### config.mk
export PLATFORM = asap7
export DESIGN_NAME = ifu_fetch
export DESIGN_NICKNAME = d
export VERILOG_FILES = /design/src/rtl/ifu_fetch.sv
export SDC_FILE = /design/constraint.sdc
export NUM_CORES = 1
export LEC_CHECK = 0
export BUFFER_PORTS_ARGS = -buffer_cell BUFx4_ASAP7_75t_R
export CAP_MARGIN = 20
export CORE_MARGIN = 1
export CORE_UTILIZATION = 57
export CORNER = TC
export DETAILED_ROUTE_END_ITERATION = 16
export PLACE_DENSITY = 0.92
export SYNTH_ARGS = -nofsm -noshare
export SYNTH_HDL_FRONTEND = slang
export SYNTH_SLANG_ARGS = --single-unit
### constraint.sdc
# times in ps, capacitances in fF
create_clock -name clk -period 350 [get_ports clk]
set_clock_uncertainty 10 [all_clocks]
set_input_delay 35 -clock clk [delete_from_list [all_inputs] [get_ports clk]]
set_output_delay 35 -clock clk [all_outputs]
set_load 10 [all_outputs]
### src/rtl/ifu_fetch.sv
`default_nettype none
// ============================================================================
// Module      : ifu_fetch
// Description : Instruction fetch stage. Owns the PC, issues one word read at
//               a time to instruction memory, buffers returned words with
//               their PCs in a small FIFO and hands {inst, pc} to decode.
//               Supports redirect with flush and a sticky halt.
// Ports       : clk, rst_n          - clock, synchronous active-low reset
//               imem_req_*          - fetch request (valid/ready, addr)
//               imem_rsp_*          - fetch response (valid, data)
//               inst_valid/ready    - decode handshake, inst / inst_pc payload
//               redirect_valid/pc   - load new PC and flush
//               halt                - stop fetching until reset
//               busy                - request outstanding or FIFO non-empty
// Revision    : 1.0 - initial release
// ============================================================================
module ifu_fetch #(
    parameter logic [31:0] RESET_PC   = 32'h8000_0000,
    parameter int          FIFO_DEPTH = 2
) (
    input  logic        clk,
    input  logic        rst_n,
    output logic        imem_req_valid,
    output logic [31:0] imem_req_addr,
    input  logic        imem_req_ready,
    input  logic        imem_rsp_valid,
    input  logic [31:0] imem_rsp_data,
    output logic        inst_valid,
    output logic [31:0] inst,
    output logic [31:0] inst_pc,
    input  logic        inst_ready,
    input  logic        redirect_valid,
    input  logic [31:0] redirect_pc,
    input  logic        halt,
    output logic        busy
);

    localparam int PTR_W = $clog2(FIFO_DEPTH);
    localparam int CNT_W = PTR_W + 1;

    typedef enum logic [1:0] {
        ST_REQ    = 2'd0,
        ST_WAIT   = 2'd1,
        ST_HALTED = 2'd2
    } state_t;

    state_t             r_state;
    logic [31:0]        r_pc;
    logic [31:0]        r_req_pc;
    logic               r_drop;
    logic               r_halted;
    logic [PTR_W-1:0]   r_rd_ptr;
    logic [PTR_W-1:0]   r_wr_ptr;
    logic [CNT_W-1:0]   r_count;
    logic [31:0]        r_mem_inst [FIFO_DEPTH];
    logic [31:0]        r_mem_pc   [FIFO_DEPTH];

    logic               w_outstanding;
    logic [CNT_W-1:0]   w_inflight;
    logic               w_req_fire;
    logic               w_rsp_take;
    logic               w_push;
    logic               w_pop;
    logic               w_halted_nxt;

    // Exactly one request can be in flight, and only while waiting for it.
    assign w_outstanding = (r_state == ST_WAIT);
    assign w_inflight    = r_count + CNT_W'(w_outstanding);
    assign w_halted_nxt  = r_halted | halt;

    // Throttling on count+outstanding guarantees every response has a slot.
    // Gated by rst_n so nothing is requested while reset is held.
    assign imem_req_valid = rst_n && (r_state == ST_REQ) && !r_halted &&
                            (w_inflight < CNT_W'(FIFO_DEPTH));
    assign imem_req_addr  = r_pc;
    assign w_req_fire     = imem_req_valid && imem_req_ready;

    // Responses without an outstanding request are simply ignored.
    assign w_rsp_take = w_outstanding && imem_rsp_valid;
    assign w_push     = w_rsp_take && !r_drop && !redirect_valid;
    assign w_pop      = inst_valid && inst_ready && !redirect_valid;

    assign inst_valid = (r_count != '0);
    assign inst       = inst_valid ? r_mem_inst[r_rd_ptr] : 32'h0;
    assign inst_pc    = inst_valid ? r_mem_pc[r_rd_ptr]   : 32'h0;
    assign busy       = w_outstanding || inst_valid;

    // Control state, PC and FIFO pointers
    always_ff @(posedge clk) begin
        if (!rst_n) begin
            r_state  <= ST_REQ;
            r_pc     <= RESET_PC;
            r_req_pc <= 32'h0;
            r_drop   <= 1'b0;
            r_halted <= 1'b0;
            r_rd_ptr <= '0;
            r_wr_ptr <= '0;
            r_count  <= '0;
        end else begin
            if (halt) begin
                r_halted <= 1'b1;
            end

            case (r_state)
                ST_REQ: begin
                    if (w_req_fire) begin
                        r_req_pc <= r_pc;
                        r_pc     <= r_pc + 32'd4;
                        r_state  <= ST_WAIT;
                    end else if (w_halted_nxt) begin
                        // An unaccepted request is withdrawn on halt.
                        r_state <= ST_HALTED;
                    end
                end
                ST_WAIT: begin
                    if (imem_rsp_valid) begin
                        r_drop  <= 1'b0;
                        r_state <= w_halted_nxt ? ST_HALTED : ST_REQ;
                    end
                end
                ST_HALTED: begin
                    // Only reset leaves this state.
                end
                default: begin
                    r_state <= ST_REQ;
                end
            endcase

            // Redirect overrides the normal PC/state update above.
            if (redirect_valid) begin
                r_pc <= redirect_pc & 32'hFFFF_FFFC;
                if (w_req_fire || (w_outstanding && !imem_rsp_valid)) begin
                    // The reply to a stale request is still to come; eat it.
                    r_drop  <= 1'b1;
                    r_state <= ST_WAIT;
                end else begin
                    // A response arriving now is discarded by the flush,
                    // so there is nothing left to drop.
                    r_drop  <= 1'b0;
                    r_state <= w_halted_nxt ? ST_HALTED : ST_REQ;
                end
            end

            if (redirect_valid) begin
                r_rd_ptr <= '0;
                r_wr_ptr <= '0;
                r_count  <= '0;
            end else begin
                if (w_push) begin
                    r_wr_ptr <= r_wr_ptr + PTR_W'(1);
                end
                if (w_pop) begin
                    r_rd_ptr <= r_rd_ptr + PTR_W'(1);
                end
                case ({w_push, w_pop})
                    2'b10:   r_count <= r_count + CNT_W'(1);
                    2'b01:   r_count <= r_count - CNT_W'(1);
                    default: r_count <= r_count;
                endcase
            end
        end
    end

    // FIFO storage; contents are don't-care while the entry is not counted.
    always_ff @(posedge clk) begin
        if (w_push) begin
            r_mem_inst[r_wr_ptr] <= imem_rsp_data;
            r_mem_pc[r_wr_ptr]   <= r_req_pc;
        end
    end

    a_no_overflow : assert property (@(posedge clk) disable iff (!rst_n)
        !(w_push && !w_pop && (r_count == CNT_W'(FIFO_DEPTH))));

endmodule
`default_nettype wire

### asap7_excerpts/config.mk
# Some lines of asap7/config.mk
# The design's config.mk overrides what is set with ?=.
export DONT_USE_CELLS          = *x1p*_ASAP7* *xp*_ASAP7*
export DONT_USE_CELLS          += SDF* ICG*
export IO_PLACER_H             ?= M4
export IO_PLACER_V             ?= M5
export MIN_ROUTING_LAYER       ?= M2
export MIN_CLK_ROUTING_LAYER   ?= M4
export MAX_ROUTING_LAYER       ?= M7
### asap7_excerpts/tech.lef
# Some lines of asap7/lef/asap7_tech_1x_201209.lef
LAYER M1
  TYPE ROUTING ;
  DIRECTION VERTICAL ;
  PITCH 0.036 ;
  WIDTH 0.018 ;
END M1
LAYER M2
  TYPE ROUTING ;
  DIRECTION HORIZONTAL ;
  WIDTH 0.018 ;
  PITCH 0.045 0.036 ;
END M2
LAYER M3
  TYPE ROUTING ;
  DIRECTION VERTICAL ;
  PITCH 0.036 ;
  WIDTH 0.018 ;
END M3
LAYER M4
  TYPE ROUTING ;
  DIRECTION HORIZONTAL ;
  PITCH 0.048 ;
  WIDTH 0.024 ;
END M4
LAYER M5
  TYPE ROUTING ;
  DIRECTION VERTICAL ;
  PITCH 0.048 ;
  WIDTH 0.024 ;
END M5
LAYER M6
  TYPE ROUTING ;
  DIRECTION HORIZONTAL ;
  PITCH 0.064 ;
  WIDTH 0.032 ;
END M6
LAYER M7
  TYPE ROUTING ;
  DIRECTION VERTICAL ;
  PITCH 0.064 ;
  WIDTH 0.032 ;
  TYPE ROUTING ;
  DIRECTION VERTICAL ;
END M7
# Some lines of asap7/lef/asap7sc7p5t_28_R_1x_220121a.lef
SITE asap7sc7p5t
  CLASS CORE ;
  SIZE 0.054 BY 0.270 ;
END asap7sc7p5t
### asap7_excerpts/setRC.tcl
# Some lines of asap7/setRC.tcl
# kohm/um and fF/um, for estimates until the routed wires are extracted.
set_layer_rc -layer M2 -resistance 4.62311E-02 -capacitance 1.84542E-01
set_layer_rc -layer M3 -resistance 3.63251E-02 -capacitance 1.53955E-01
set_layer_rc -layer M4 -resistance 2.03083E-02 -capacitance 1.89434E-01
set_layer_rc -layer M5 -resistance 1.93005E-02 -capacitance 1.71593E-01
set_layer_rc -layer M6 -resistance 1.18619E-02 -capacitance 1.76146E-01
set_layer_rc -layer M7 -resistance 1.25311E-02 -capacitance 1.47030E-01
set_wire_rc -signal -resistance 3.23151E-02 -capacitance 1.73323E-01
set_wire_rc -clock -resistance 5.13971E-02 -capacitance 1.44549E-01
### asap7_excerpts/cells.lib
/* Parts of the Liberty data used for synthesis and timing (excerpt, values as in the source). It
   holds, for a selection of cell families, the type with the most total area after synthesis of the
   first run. It also covers part of the worst setup path after synthesis of the first run. Delay
   tables are given for some arcs of that path, cut to the rows and columns near its slews and
   loads. Where several tables fit an arc's edges, the slowest sets its delay; tables that set no
   delay on this path are left out. All files have the units and conditions of the first. Other
   cells, attributes and tables are omitted. */
/* asap7/lib/NLDM/asap7sc7p5t_AO_RVT_TT_nldm_211120.lib.gz */
library (asap7sc7p5t_AO_RVT_TT_nldm_211120) {
  delay_model : table_lookup;
  capacitive_load_unit (1,ff);
  leakage_power_unit : "1pW";
  time_unit : "1ps";
  voltage_unit : "1V";
  nom_temperature : 25;
  nom_voltage : 0.7;
  operating_conditions (PVT_0P7V_25C) {
    process : 1;
    temperature : 25;
    voltage : 0.7;
  }
  lu_table_template (delay_template_7x7_x1) {
    variable_1 : input_net_transition;
    variable_2 : total_output_net_capacitance;
  }
  cell (AO22x1_ASAP7_75t_R) {
    area : 0.13122;
    pin (Y) {
      direction : output;
      function : "(A1 * A2) + (B1 * B2)";
      timing () {
        related_pin : "B2";
        timing_sense : positive_unate;
        timing_type : combinational;
        when : "(!A1 * A2 * B1)";
        cell_rise (delay_template_7x7_x1) {
          index_1 ("10, 20, 40");
          index_2 ("0.72, 1.44, 2.88");
          values ( \
            "21.9957, 25.6786, 31.8615", \
            "25.1122, 28.6995, 35.01", \
            "30.2377, 33.9196, 40.3092" \
          );
        }
      }
    }
    pin (A1) {
      direction : input;
      capacitance : 0.373286;
      rise_capacitance : 0.373286;
      fall_capacitance : 0.372736;
    }
    pin (A2) {
      direction : input;
      capacitance : 0.408576;
      rise_capacitance : 0.404259;
      fall_capacitance : 0.408576;
    }
    pin (B1) {
      direction : input;
      capacitance : 0.396932;
      rise_capacitance : 0.396932;
      fall_capacitance : 0.391589;
    }
    pin (B2) {
      direction : input;
      capacitance : 0.423442;
      rise_capacitance : 0.423442;
      fall_capacitance : 0.423239;
    }
  }
}
/* asap7/lib/NLDM/asap7sc7p5t_OA_RVT_TT_nldm_211120.lib.gz */
library (asap7sc7p5t_OA_RVT_TT_nldm_211120) {
  cell (OA211x2_ASAP7_75t_R) {
    area : 0.11664;
    leakage_power () {
      value : 158.446;
    }
    pin (Y) {
      direction : output;
      function : "(A1 * B * C) + (A2 * B * C)";
    }
    pin (A1) {
      direction : input;
      capacitance : 0.488092;
      rise_capacitance : 0.483123;
      fall_capacitance : 0.488092;
    }
    pin (A2) {
      direction : input;
      capacitance : 0.516908;
      rise_capacitance : 0.516651;
      fall_capacitance : 0.516908;
    }
    pin (B) {
      direction : input;
      capacitance : 0.393812;
      rise_capacitance : 0.393812;
      fall_capacitance : 0.387549;
    }
    pin (C) {
      direction : input;
      capacitance : 0.404454;
      rise_capacitance : 0.404454;
      fall_capacitance : 0.395856;
    }
  }
}
/* asap7/lib/NLDM/asap7sc7p5t_SEQ_RVT_TT_nldm_220123.lib */
library (asap7sc7p5t_SEQ_RVT_TT_nldm_220123) {
  lu_table_template (delay_template_7x7) {
    variable_1 : input_net_transition;
    variable_2 : total_output_net_capacitance;
  }
  cell (DFFHQNx1_ASAP7_75t_R) {
    area : 0.2916;
    leakage_power () {
      value : 229.737;
    }
    pin (QN) {
      direction : output;
      function : "IQN";
      timing () {
        related_pin : "CLK";
        timing_sense : non_unate;
        timing_type : rising_edge;
        cell_rise (delay_template_7x7) {
          index_1 ("5, 10");
          index_2 ("2.88, 5.76");
          values ( \
            "59.6949, 73.0025", \
            "61.4278, 74.7336" \
          );
        }
      }
    }
    pin (CLK) {
      direction : input;
      capacitance : 0.474736;
      rise_capacitance : 0.474467;
      fall_capacitance : 0.474736;
    }
    pin (D) {
      direction : input;
      capacitance : 0.558822;
      rise_capacitance : 0.558822;
      fall_capacitance : 0.555706;
    }
    ff (IQN,IQNN) {
      clocked_on : "CLK";
      next_state : "!D";
    }
  }
}
/* asap7/lib/NLDM/asap7sc7p5t_SIMPLE_RVT_TT_nldm_211120.lib.gz */
library (asap7sc7p5t_SIMPLE_RVT_TT_nldm_211120) {
  lu_table_template (delay_template_7x7_x1) {
    variable_1 : input_net_transition;
    variable_2 : total_output_net_capacitance;
  }
  cell (AND5x2_ASAP7_75t_R) {
    area : 0.2916;
    pin (Y) {
      direction : output;
      function : "(A * B * C * D * E)";
      timing () {
        related_pin : "D";
        timing_sense : positive_unate;
        timing_type : combinational;
        cell_rise (delay_template_7x7_x1) {
          index_1 ("20, 40, 80, 160");
          index_2 ("11.52, 23.04");
          values ( \
            "65.9323, 89.7015", \
            "69.4962, 93.258", \
            "75.1035, 98.9918", \
            "82.8388, 106.963" \
          );
        }
      }
    }
    pin (A) {
      direction : input;
      capacitance : 0.997415;
      rise_capacitance : 0.99156;
      fall_capacitance : 0.997415;
    }
    pin (B) {
      direction : input;
      capacitance : 0.948971;
      rise_capacitance : 0.948971;
      fall_capacitance : 0.914831;
    }
    pin (C) {
      direction : input;
      capacitance : 0.977818;
      rise_capacitance : 0.977818;
      fall_capacitance : 0.94302;
    }
    pin (D) {
      direction : input;
      capacitance : 0.947618;
      rise_capacitance : 0.947618;
      fall_capacitance : 0.90668;
    }
    pin (E) {
      direction : input;
      capacitance : 0.934934;
      rise_capacitance : 0.934934;
      fall_capacitance : 0.895598;
    }
  }
  cell (NAND2x1_ASAP7_75t_R) {
    area : 0.08748;
    leakage_power () {
      value : 91.2355;
    }
    pin (Y) {
      direction : output;
      function : "(!A) + (!B)";
    }
    pin (A) {
      direction : input;
      capacitance : 0.990183;
      rise_capacitance : 0.990183;
      fall_capacitance : 0.953971;
    }
    pin (B) {
      direction : input;
      capacitance : 0.990331;
      rise_capacitance : 0.988843;
      fall_capacitance : 0.990331;
    }
  }
  cell (OR5x1_ASAP7_75t_R) {
    area : 0.11664;
    pin (Y) {
      direction : output;
      function : "(A) + (B) + (C) + (D) + (E)";
      timing () {
        related_pin : "D";
        timing_sense : positive_unate;
        timing_type : combinational;
        cell_fall (delay_template_7x7_x1) {
          index_1 ("10, 20, 40");
          index_2 ("1.44, 2.88");
          values ( \
            "50.3696, 57.6235", \
            "52.3726, 59.6515", \
            "55.9351, 63.1926" \
          );
        }
      }
    }
    pin (A) {
      direction : input;
      capacitance : 0.516661;
      rise_capacitance : 0.516661;
      fall_capacitance : 0.515297;
    }
    pin (B) {
      direction : input;
      capacitance : 0.469667;
      rise_capacitance : 0.458156;
      fall_capacitance : 0.469667;
    }
    pin (C) {
      direction : input;
      capacitance : 0.468006;
      rise_capacitance : 0.456165;
      fall_capacitance : 0.468006;
    }
    pin (D) {
      direction : input;
      capacitance : 0.468636;
      rise_capacitance : 0.457041;
      fall_capacitance : 0.468636;
    }
    pin (E) {
      direction : input;
      capacitance : 0.505944;
      rise_capacitance : 0.493509;
      fall_capacitance : 0.505944;
    }
  }
  cell (XNOR2x2_ASAP7_75t_R) {
    area : 0.16038;
    pin (Y) {
      direction : output;
      function : "(A * B) + (!A * !B)";
      timing () {
        related_pin : "B";
        timing_sense : negative_unate;
        timing_type : combinational;
        when : "!A";
        cell_rise (delay_template_7x7_x1) {
          index_1 ("20, 40");
          index_2 ("1.44, 2.88");
          values ( \
            "32.7222, 36.0274", \
            "37.669, 40.9712" \
          );
        }
      }
    }
    pin (A) {
      direction : input;
      capacitance : 0.972655;
      rise_capacitance : 0.968393;
      fall_capacitance : 0.972655;
    }
    pin (B) {
      direction : input;
      capacitance : 0.940348;
      rise_capacitance : 0.940348;
      fall_capacitance : 0.83577;
    }
  }
}
Cells and area after synthesis of the first run, for the excerpt's cell types.
Instances and area: DFFHQNx1 (count 193, total area 56.279 sq um); OA211x2 (count 99, total area 11.547 sq um); NAND2x1 (count 128, total area 11.197 sq um); XNOR2x2 (count 11, total area 1.764 sq um); AO22x1 (count 10, total area 1.312 sq um); OR5x1 (count 8, total area 0.933 sq um); AND5x2 (count 1, total area 0.292 sq um); other types (24) (count 540, total area 45.402 sq um); all cells (count 990, total area 128.727 sq um).

Cell delays on the worst setup path before layout of the first run. Ideal clock, no wire load.

Path kind: register to register. Clock arrival at the launching flip-flop: 0.0 ps.

Arcs: DFFHQNx1 (pins CLK -> QN, edges rise -> rise, input slew 0.0 ps, fanout 7, load capacitance 4.31 fF, cell delay 64.6 ps); AND5x2 (pins D -> Y, edges rise -> rise, input slew 48.9 ps, fanout 6, load capacitance 12.95 fF, cell delay 73.7 ps); NAND2x1 (pins B -> Y, edges rise -> fall, input slew 65.6 ps, fanout 3, load capacitance 1.54 fF, cell delay 20.3 ps); BUFx2 (pins A -> Y, edges fall -> fall, input slew 24.7 ps, fanout 10, load capacitance 5.31 fF, cell delay 32.8 ps); OR5x1 (pins D -> Y, edges fall -> fall, input slew 22.4 ps, fanout 2, load capacitance 1.79 fF, cell delay 54.6 ps); XNOR2x2 (pins B -> Y, edges fall -> rise, input slew 24.2 ps, fanout 1, load capacitance 0.42 fF, cell delay 31.4 ps); AO22x1 (pins B2 -> Y, edges rise -> rise, input slew 10.2 ps, fanout 1, load capacitance 0.56 fF, cell delay 21.2 ps).

Arrival time: 298.6 ps. Data required time: 319.7 ps. Path slack: 21.2 ps.

==> results of run 1 <==
## worst max-delay path, delay by kind of cell, from the launching register on
| kind | cells | cell delay [ps] |
|---|---|---|
| AO/OA/AOI/OAI | 1 | 59 |
| flip-flops | 1 | 75 |
| buffers and inverters | 2 | 70 |
## metal layers
layer / up-vias / track usage (%) / part of all wire [%]
M7: - / 0 / 0
M6: 0 / 0 / 0
M5: 0 / 2.48 / 2.4
M4: 84 / 4.04 / 13
M3: 670 / 22.4 / 49
M2: 5202 / 25.8 / 36
M1: 3913 / - / -
## sequential cells by signal, summed over array words and instances, names as in the netlist, named ones only
signal         flops
r_rd_ptr           1
r_mem_pc          60
r_halted           1
r_count            2
r_req_pc          30
r_state            2
r_drop             1
imem_req_addr     30
r_mem_inst        64
r_wr_ptr           1
## path summary, 6_finish.rpt
path                                 start                              to  slack [ps]
max                              flip-flop                        inst[14]         -20
min                      imem_rsp_data[28]     r_mem_inst[1][28]$_DFFE_PP_           4
max reg2reg  imem_req_addr[9]$_SDFFE_PN0P_  imem_req_addr[31]$_SDFFE_PN1P_          12
min reg2reg      r_mem_pc[0][17]$_DFFE_PP_       r_mem_pc[0][17]$_DFFE_PP_          45
## power by group
group	internal [mW]	switching [mW]	total, mW
sequential	0.798	0.0771	0.876
combinational	0.172	0.138	0.310
clock	0.304	0.266	0.570
## synthesized netlist by cell type, drive strengths merged
cell type	number
NOR2	44
TIELO	1
AO32	17
NOR3	2
AOI211	3
BUF	78
INV	100
AOI21	31
DFFHQN	193
AO221	5
OR4	13
OR3	23
OAI21	8
OA21	33
OR5	8
OR2	9
AND5	4
AND3	11
NAND2	128
AND4	6
OA211	99
AND2	78
XNOR2	12
AO22	10
XOR2	1
AO31	2
AO21	71
## metrics by stage
step	hold slack (ps)	worst slack, ps
after floorplan	32.0	21.2
after global placement	44.5	26.7
final	3.61	-20.0
after global routing	-1.77	-15.8
after detailed placement	44.9	23.0
after CTS	0.0201	2.13
## final cells by class
class                           count  area share [%]
Clock inverter                     10            1.12
Sequential cell                   193            34.3
Clock buffer                       22            2.88
Inverter                          100            2.67
Tap cell                          110            1.96
Timing Repair Buffer              341            19.0
Multi-Input combinational cell    618            37.9
Tie cell                            4           0.107
## cells by family (layout without fill, tap and decap cells)
family / Yosys count / count (layout) / synth area share [%]
flip-flops: 193 / 193 / 43.7
AO/OA/AOI/OAI: 279 / 279 / 23.8
buffers and inverters: 178 / 473 / 7.88
AND/OR/NAND/NOR: 326 / 326 / 22.9
other: 1 / 4 / 0.0340
XOR/XNOR: 13 / 13 / 1.63
## cells in the final DEF, fill, tap and decap left out, types with 9 or more instances in the layout
cell                  Yosys  final
DFFHQNx1_ASAP7_75t_R    193    192
BUFx4_ASAP7_75t_R         0    164
BUFx2_ASAP7_75t_R        76    149
NAND2x1_ASAP7_75t_R     128    128
INVx1_ASAP7_75t_R       100    100
OA211x2_ASAP7_75t_R      99     99
AND2x2_ASAP7_75t_R       78     78
AO21x1_ASAP7_75t_R       71     71
NOR2x1_ASAP7_75t_R       44     44
OA21x2_ASAP7_75t_R       33     33
AOI21x1_ASAP7_75t_R      31     31
OR3x1_ASAP7_75t_R        23     23
BUFx3_ASAP7_75t_R         1     23
BUFx10_ASAP7_75t_R        0     18
AO32x1_ASAP7_75t_R       17     17
OR4x1_ASAP7_75t_R        13     13
AND3x1_ASAP7_75t_R       11     11
XNOR2x2_ASAP7_75t_R      11     11
AO22x1_ASAP7_75t_R       10     10
OR2x2_ASAP7_75t_R         9      9
## timing repair
| item | 4_1_cts | 5_1_grt |
|---|---|---|
| endpoints found under the setup margin | 62 | 62 |
| setup buffers | 2 | 0 |
| cloned | 0 | 0 |
| pin swaps | 0 | 6 |
| hold buffers | 120 | 28 |
| gates resized for setup | 9 | 2 |
| endpoints found under the hold margin | 108 | 38 |
==> impl_results.md, run 1 <==
* Count of cells along the worst register-to-register path at 6
* Via/cell ratio at between 7 and 8
* Setup repair after global routing missed its margin: yes
* Crit. End Element: primary output
* Hold Vio Cnt, Final at 0
* Portion of synthesized cell area occupied by the leading cell type at a little over two fifths
* Initial cell density of the core at 58.0%
* Max Clk Rate at roughly 2700 MHz
* Post-Layout Cell Count at 1,398
* Number of pins exceeding their max-slew limit in the final report at 0
* Cell Pwr Density at 10,700 mW/mm2
* M2 Wirelength at around 1000 um
* M4 wire length at 348 um
* Final HPWL DP at around 1700 um
* H-tree level count at 4
* Slowest cell on the critical path: DFFHQNx3_ASAP7_75t_R
* Sequential cell area at 56.3 um2
* Y dimension of the die at 17.0 um
* Global-route wire length before repair at 4270 um
* Number of placed instances, taps included at 1,216
* Critical path arrival at 325 ps
* Status: finished with violations
* CP cell instances: BUFx16f > OA211x2 > BUFx4
* Via count of the first global-routing pass at 9,036
* Leftover overflow at the end of global routing at 0
* Clock tree from TritonCTS: built
* Maximum number of pins on one net before global-route repair at between 90 and 100
* Worst EP required at 305 ps
* Ratio of final minimum period to clock period at 106%
* Number of buffers created by CTS at 17
* Placed cell area at between 100 and 150 um2
* Post-Route Setup TNS at -447 ps
* Clock-pin slew reported for the worst setup and hold paths after clock tree synthesis at 19 ps
* Highest net fanout along the worst path at 90
* Final core utilization at 73.9%
* Nets at 1,346
* Fill cell instance count of the final layout at 964
* Via count at 9,869
* Failing checks: negative setup slack
* Crit path kind: reg2out
* Max Cap Viol at 0
* Number of buffers on the longest clock path at 2
* Total global-route track usage at 11.2%
* Final count of negative-setup-slack endpoints at 42
* Tmin final at 370 ps
* Max_slew headroom at 61.2%
* DRC violation total after the first TritonRoute iteration at 215
* IR drop worst, VDD at 4.15 mV
* Number of ports placed on the die boundary at 170
* DR DRC count at 0
* Post-Layout Inst Area at around 160 um2
* Std-Cell Rows at 55
* Critical path startpoint category: flip-flop
* Hold Crit Depth at 4
* Total Power at ~1.8 mW
* Routed wire length at 2740 um
* Synthesis Warnings at 1
* Number of antenna diodes at 0
* Routed wire length per instance at 1.96 um
* Delay contributed by the slowest stage of the critical path at 75 ps
* Worst hold path type: in2reg
* Top post-synthesis cells by area: DFFHQNx1_ASAP7_75t_R (44%), OA211x2_ASAP7_75t_R (9.0%), NAND2x1_ASAP7_75t_R (8.7%)
* Placer congestion estimate at 0.532
* Count of nets left with antenna violations after detail routing at 0
* Count of unique library cells instantiated by Yosys at 31
* Least setup slack across all paths after layout at -20.0 ps
* Seq/Total Area, Yosys at 43.7%
* M3 Wirelength at 1340 um
* Mean area per synthesized cell at 0.130 um2
* Number of buffers inserted by port buffering at ~160
* First drt pass iteration count at 4
* Number of sinks handled by clock tree synthesis at 193
* Total of flip-flops plus latches after synthesis at 193
* Library cell used as clock root buffer: BUFx4_ASAP7_75t_R
* Overall die area at 290 um2
* Leading area contributor after synthesis: DFFHQNx1_ASAP7_75t_R
* Placeable core region at 222 um2
* Clock latency reported for the late side of the worst-skew pair at roughly 86 ps
* Worst-margin pin slew at 124 ps
* Total area of multi-input combinational cells at 62.3 um2
* Area overhead of the layout relative to synthesis at 27.5%
* Leakage Power at 170 nW
* X dimension of the die at 17.0 um
* Share of cells above drive strength 1 at 47.2%
* Combined area of all synthesized cells at between 100 and 150 um2
* Instance count of the mapped netlist at 990
No activity file was read; power rests on OpenSTA's default activity.
==> run 2, diff against run 1 <==
--- a/config.mk
+++ b/config.mk
@@ -7,6 +7,7 @@
 export LEC_CHECK = 0
 export BUFFER_PORTS_ARGS = -buffer_cell BUFx4_ASAP7_75t_R
 export CAP_MARGIN = 20
+export CORE_ASPECT_RATIO = 1.4
 export CORE_MARGIN = 1
 export CORE_UTILIZATION = 57
 export CORNER = TC
==> impl_results.md, run 2 (synthesized netlist as in run 1, its figures left out) <==
* Status: finished with violations
* Failing checks: negative setup slack
* Number of buffers on the longest clock path at 2
* Nets at around 1,400
* M2 Wirelength at 939 um
* Clock latency reported for the late side of the worst-skew pair at 87 ps
* IR drop worst, VDD at roughly 4.2 mV
* First drt pass iteration count at 4
* Max Clk Rate at around 2800 MHz
* Worst setup slack before clock tree synthesis at 31.9 ps
* Critical path startpoint category: flip-flop
* H-tree level count at 4
* Final count of negative-setup-slack endpoints at 2
* Overall die area at 291 um2
* Register containing the most flip-flops in the final layout: r_mem_inst
* Via count at 10,100
* Net switching share of the total power at 27.0%
* Std-Cell Rows at 65
* Regs by FF count: r_mem_inst x64, r_mem_pc x60
* Maximum number of pins on one net before global-route repair at 89
* Crit. End Element: flip-flop
* Worst-margin pin slew at 156 ps
* Power share of the sequential group at about 50%
* Critical path arrival at 434 ps
* M4 wire length at 307 um
* Final HPWL DP at 1750 um
* Ratio of final minimum period to clock period at 104%
* Max Cap Viol at 0
* Post-Layout Inst Area at between 150 and 200 um2
* DRC violation total after the first TritonRoute iteration at 300
* Max_slew headroom at 51.3%
* Combinational Power Share at a little under a fifth
* M3 Wirelength at 1590 um
* DR DRC count at 0
* Highest net fanout along the worst path at 59
* Top library cells by usage in the layout, fill and taps aside: DFFHQNx1_ASAP7_75t_R (191), BUFx2_ASAP7_75t_R (161), BUFx4_ASAP7_75t_R (123)
* Initial cell density of the core at between 50% and 60%
* Max reg flops at 64
* Least setup slack across all paths after layout at -13.1 ps
* Library cell used as clock root buffer: BUFx4_ASAP7_75t_R
* Hold slack at between 3 and 4 ps
* Final core utilization at ~76%
* Total global-route track usage at between 10% and 20%
* Number of sinks handled by clock tree synthesis at between 150 and 200
* Total area of multi-input combinational cells at 62.6 um2
* Leftover overflow at the end of global routing at 0
* Internal Power at 1.30 mW
* Most common cell after layout, fill and taps aside: DFFHQNx1_ASAP7_75t_R
* Placed cell area at between 100 and 150 um2
* Area overhead of the layout relative to synthesis at 31.3%
* Count of nets left with antenna violations after detail routing at 0
* Fill cell instance count of the final layout at 869
* Leakage Power at 181 nW
* Placeable core region at around 220 um2
* Clock tree from TritonCTS: built
* Y dimension of the die at 19.8 um
* Cell Pwr Density at 10,500 mW/mm2
* Via/cell ratio at 7.04
* Global-route wire length before repair at 4300 um
* Hold Vio Cnt, Final at 0
* Number of buffers inserted by port buffering at 163
* Crit path kind: reg2reg
* Number of placed instances, taps included at 1,233
* Number of pins exceeding their max-slew limit in the final report at 0
* Switching Power at approximately 0.48 mW
* Worst EP required at approximately 420 ps
* Sequential cell area at 56.3 um2
* Post-Layout Cell Count at 1,436
* Tmin final at 363 ps
* Clock-pin slew reported for the worst setup and hold paths after clock tree synthesis at 19 ps
* Number of antenna diodes at 0
* Placer congestion estimate at 0.558
* Worst hold path type: in2reg
* Relative contribution of the clock network to total power at ~32%
* Number of buffers created by CTS at 17
* Routed wire length per instance at 2.04 um
* Via count of the first global-routing pass at between 9,000 and 10,000
* Share of cells above drive strength 1 at 48.5%
* Setup repair after global routing missed its margin: yes
* Number of ports placed on the die boundary at 170
* X dimension of the die at approximately 15 um
* Routed wire length at 2930 um
==> run 2: changes by cell type in the layout (fill, tap and decap cells not counted), moves of 6 or more <==
cell / delta
BUFx4_ASAP7_75t_R: -41
NAND2x2_ASAP7_75t_R: +6
BUFx6f_ASAP7_75t_R: +26
BUFx4f_ASAP7_75t_R: +19
BUFx2_ASAP7_75t_R: +12
NAND2x1_ASAP7_75t_R: -6
==> run 2: final cells by class <==
class | count | share of cell area (%)
multi-input cells | 618 | 37.0
flip-flops and latches | 193 | 33.3
repair buffers | 359 | 20.6
clock buffers | 23 | 3.00
inverters | 100 | 2.59
well taps | 130 | 2.24
clock inverters | 9 | 1.04
tie cells | 4 | 0.104
==> run 2: per-stage QoR <==
| step | power [mW] | setup TNS [ps] |
|---|---|---|
| after floorplan | 1.12 | 0 |
| after global placement | 1.17 | 0 |
| after detailed placement | 1.18 | 0 |
| after CTS | 1.76 | -0.0841 |
| after global routing | 1.82 | -117 |
| final | 1.78 | -18.3 |
==> run 2: power by group through the flow <==
stage                     registers (mW)  clock network, mW  logic [mW]
after global routing               0.885              0.598       0.335
final                              0.881              0.578       0.322
after CTS                          0.878              0.578       0.306
after global placement             0.898                  0       0.270
after detailed placement           0.901                  0       0.274
after floorplan                    0.893                  0       0.222
==> run 2: path summary, 6_finish.rpt <==
| check | start | endpoint | cells past startpoint | slack (ps) |
|---|---|---|---|---|
| worst max-delay path | r_state[0]$_SDFFE_PN0P_ | r_mem_inst[0][13]$_DFFE_PP_ | 7 | -13 |
| worst min register to register | r_mem_pc[0][24]$_DFFE_PP_ | r_mem_pc[0][24]$_DFFE_PP_ | 1 | 44 |
| worst min-delay path | imem_rsp_data[0] | r_mem_inst[0][0]$_DFFE_PP_ | 4 | 3 |
| worst max register to register | r_state[0]$_SDFFE_PN0P_ | r_mem_inst[0][13]$_DFFE_PP_ | 7 | -13 |
==> run 2: repair_timing <==
action,in CTS,in global routing
gates cloned,0,5
endpoints found under the hold margin,98,32
setup buffers,0,6
gates resized for setup,8,84
hold buffers,130,30
pin swaps,0,11
endpoints found under the setup margin,60,58
==> run 2: metal layers <==
metal	vias to the layer above	track usage [%]	share of wire (%)
M1	3950	-	-
M2	5338	22.9	32
M3	704	24.9	54
M4	113	3.46	10
M5	0	3.29	3.1
M6	0	0	0
M7	-	0	0
==> run 2: critical path, cell delays in order (launching register included) <==
cell and delay (ps):
DFFHQNx1_ASAP7_75t_R 73, INVx1_ASAP7_75t_R 32, AND4x1_ASAP7_75t_R 48, AND3x1_ASAP7_75t_R 38, BUFx10_ASAP7_75t_R 32, NOR2x1_ASAP7_75t_R 28
AO21x1_ASAP7_75t_R 27, BUFx2_ASAP7_75t_R 20
==> run 3, diff against run 2 <==
--- a/config.mk
+++ b/config.mk
@@ -5,6 +5,7 @@
 export SDC_FILE = /design/constraint.sdc
 export NUM_CORES = 1
 export LEC_CHECK = 0
+export ABC_AREA = 1
 export BUFFER_PORTS_ARGS = -buffer_cell BUFx4_ASAP7_75t_R
 export CAP_MARGIN = 20
 export CORE_ASPECT_RATIO = 1.4
==> impl_results.md, run 3 <==
* Number of placed instances, taps included at between 1,000 and 1,500
* Number of sinks handled by clock tree synthesis at 193
* Clock tree from TritonCTS: built
* Most common cell in the synthesized netlist: DFFHQNx1_ASAP7_75t_R
* Fill cell instance count of the final layout at 870
* Number of buffers created by CTS at 17
* Ranking of synthesized cells by instance count: DFFHQNx1_ASAP7_75t_R (193), INVx1_ASAP7_75t_R (136), AO21x1_ASAP7_75t_R (133)
* Ratio of final minimum period to clock period at 101%
* Routed wire length per instance at ~2 um
* Failing checks: negative setup slack
* First drt pass iteration count at 4
* Instance count of the mapped netlist at 1,068
* Y dimension of the die at 20.2 um
* Global-route wire length before repair at around 4600 um
* Hold path endpoint: imem_req_addr[28]$_SDFFE_PN0P_
* Reg2Reg Launch Point: r_state[1]$_SDFFE_PN0P_
* Mean area per synthesized cell at 0.126 um2
* Final HPWL DP at 1850 um
* Overall die area at 302 um2
* Hold Vio Cnt, Final at 0
* Total area of multi-input combinational cells at 65.8 um2
* Routed wire length at 3020 um
* Placer congestion estimate at 0.552
* Number of pins exceeding their max-slew limit in the final report at 0
* Post-Layout Cell Count at 1,533
* Hold Crit Depth at 5
* Portion of synthesized cell area occupied by the leading cell type at a little over two fifths
* Number of ports placed on the die boundary at 170
* Synth async-reset ratio at 0%
* Critical path startpoint category: flip-flop
* Startpoint of the worst hold path: redirect_pc[28]
* Number of antenna diodes at 0
* Synthesis Warnings at 1
* Least setup slack across all paths after layout at -2.97 ps
* Area overhead of the layout relative to synthesis at 28.8%
* Sequential cell area at 56.3 um2
* Max Cap Viol at 0
* Number of buffers inserted by port buffering at about 160
* Std-Cell Rows at 67
* Via/cell ratio at 6.78
* Number of buffers on the longest clock path at 2
* Capturing point of the worst reg2reg path: r_mem_pc[0][16]$_DFFE_PP_
* Initial cell density of the core at 57.6%
* M3 Wirelength at 1660 um
* Worst hold path type: in2reg
* Max reg flops at 64
* Top post-synthesis cells by area: DFFHQNx1_ASAP7_75t_R (42%), AO21x1_ASAP7_75t_R (8.7%), NOR2x1_ASAP7_75t_R (8.1%)
* Library cell used as clock root buffer: BUFx4_ASAP7_75t_R
* Nets at about 1,500
* X dimension of the die at between 10 and 15 um
* Count of nets left with antenna violations after detail routing at 0
* Combined area of all synthesized cells at 134 um2
* Critical path arrival at 308 ps
* DR DRC count at 0
* Total Power at about 1.8 mW
* Clock-pin slew reported for the worst setup and hold paths after clock tree synthesis at 19 ps
* DRC violation total after the first TritonRoute iteration at 288
* Slowest cell on the critical path: DFFHQNx1_ASAP7_75t_R
* Setup repair after global routing missed its margin: yes
* Final count of negative-setup-slack endpoints at 6
* Count of cells along the worst register-to-register path at 9
* Cell Pwr Density at 10,300 mW/mm2
* CP cell instances: NAND2x2 > BUFx16f > OA211x2 > BUFx4
* Regs by FF count: r_mem_inst x64, r_mem_pc x60
* IR drop worst, VDD at 4.42 mV
* Leftover overflow at the end of global routing at 0
* Status: finished with violations
* Crit. End Element: primary output
* Total global-route track usage at 11.6%
* Register containing the most flip-flops in the final layout: r_mem_inst
* Max_slew headroom at 62.2%
* Most common cell after layout, fill and taps aside: DFFHQNx1_ASAP7_75t_R
* Top library cells by usage in the layout, fill and taps aside: DFFHQNx1_ASAP7_75t_R (192), BUFx2_ASAP7_75t_R (173), INVx1_ASAP7_75t_R (136)
* H-tree level count at 4
* Max Clk Rate at 2830 MHz
* Leading area contributor after synthesis: DFFHQNx1_ASAP7_75t_R
* Primary FF master, synth: DFFHQNx1_ASAP7_75t_R
* Crit path kind: reg2out
* Highest net fanout along the worst path at 58
* Total of flip-flops plus latches after synthesis at 193
* M4 wire length at 290 um
* Leakage Power at 176 nW
* Tmin final at 353 ps
* Seq/Total Area, Yosys at 41.9%
* Via count of the first global-routing pass at around 9,800
* Maximum number of pins on one net before global-route repair at 59
* Delay contributed by the slowest stage of the critical path at 64 ps
* Share of cells above drive strength 1 at 43.0%
* M2 Wirelength at 991 um
* Count of unique library cells instantiated by Yosys at 30
* Placeable core region at 233 um2
* Via count at 10,400
* Worst-margin pin slew at 121 ps
* Register-to-register setup slack at around 9 ps
* Worst EP required at 305 ps
* Clock latency reported for the late side of the worst-skew pair at a little under 90 ps
run 3: repair_timing:
item                       CTS  global route
gates cloned                 0             2
setup endpoints to repair   58            71
hold buffers               152            21
setup buffers                5             4
resized for setup            7            41
hold endpoints to repair    97            30
pin swaps                    0             4
run 3: how the worst max path moves through the flow:
stage                                       start                              to  slack (ps)  depth (start not counted)
finish                    r_count[0]$_SDFFE_PP0P_                     inst_pc[20]          -3                          4
global route              r_count[0]$_SDFFE_PP0P_                     inst_pc[20]         -14                          4
CTS                                     flip-flop                         inst[3]         0.1                          4
floorplan           imem_req_addr[7]$_SDFFE_PN0P_  imem_req_addr[29]$_SDFFE_PN0P_          35                          8
global placement          r_state[0]$_SDFFE_PN0P_  imem_req_addr[12]$_SDFFE_PN0P_          17                          9
detailed placement        r_state[0]$_SDFFE_PN0P_  imem_req_addr[10]$_SDFFE_PN0P_          14                          9
run 3: final cells by class:
class                      instances  area share (%)
clock inverter                    13           0.935
tie                                4           0.101
tap                              134            2.26
multi-input combinational        656            38.0
sequential                       193            32.5
inverter                         143            3.67
clock buffer                      19            2.32
timing repair buffer             371            20.2
run 3: metal layers:
layer	up-vias	part of all wire (%)	track usage, %
M1	4099	-	-
M2	5519	33	23.4
M3	676	55	26.7
M4	95	9.6	2.69
M5	0	2.8	3.07
M6	0	0	0
M7	-	0	0
run 3: logic make-up after synthesis:
kind of cell    count (synthesis)  synth area share (%)
compound gates                343                  26.8
simple gates                  304                  21.0
buf+inv                       218                  9.21
other cells                     1                0.0325
xor+xnor                        9                  1.07
flops                         193                  41.9
run 3: worst max-delay path, delay by kind of cell (launching register included):
kind	cells	cell delay (ps)
DFF	1	64
buffers and inverters	2	67
and+or+nand+nor	1	20
AOI/OAI and AO/OA	1	54
run 3: metrics by stage:
stage          setup TNS [ps]  setup slack, ps  hold slack (ps)  utilization, %  area (um2)
5_1_grt                  -284            -13.6           0.0757            74.2         173
3_3_place_gp                0             17.5             50.8            65.2         152
6_report                -10.4            -2.97             3.61            74.2         173
4_1_cts                     0            0.123           0.0641            72.7         170
2_1_floorplan               0             34.9             31.9               -         135
3_5_place_dp                0             14.2             51.7            65.2         152
run 3: report_power, final:
part	switching, mW	leakage [nW]	internal [mW]
Sequential	0.0803	43.2	0.814
Clock	0.256	7.47	0.260
Combinational	0.171	125	0.211
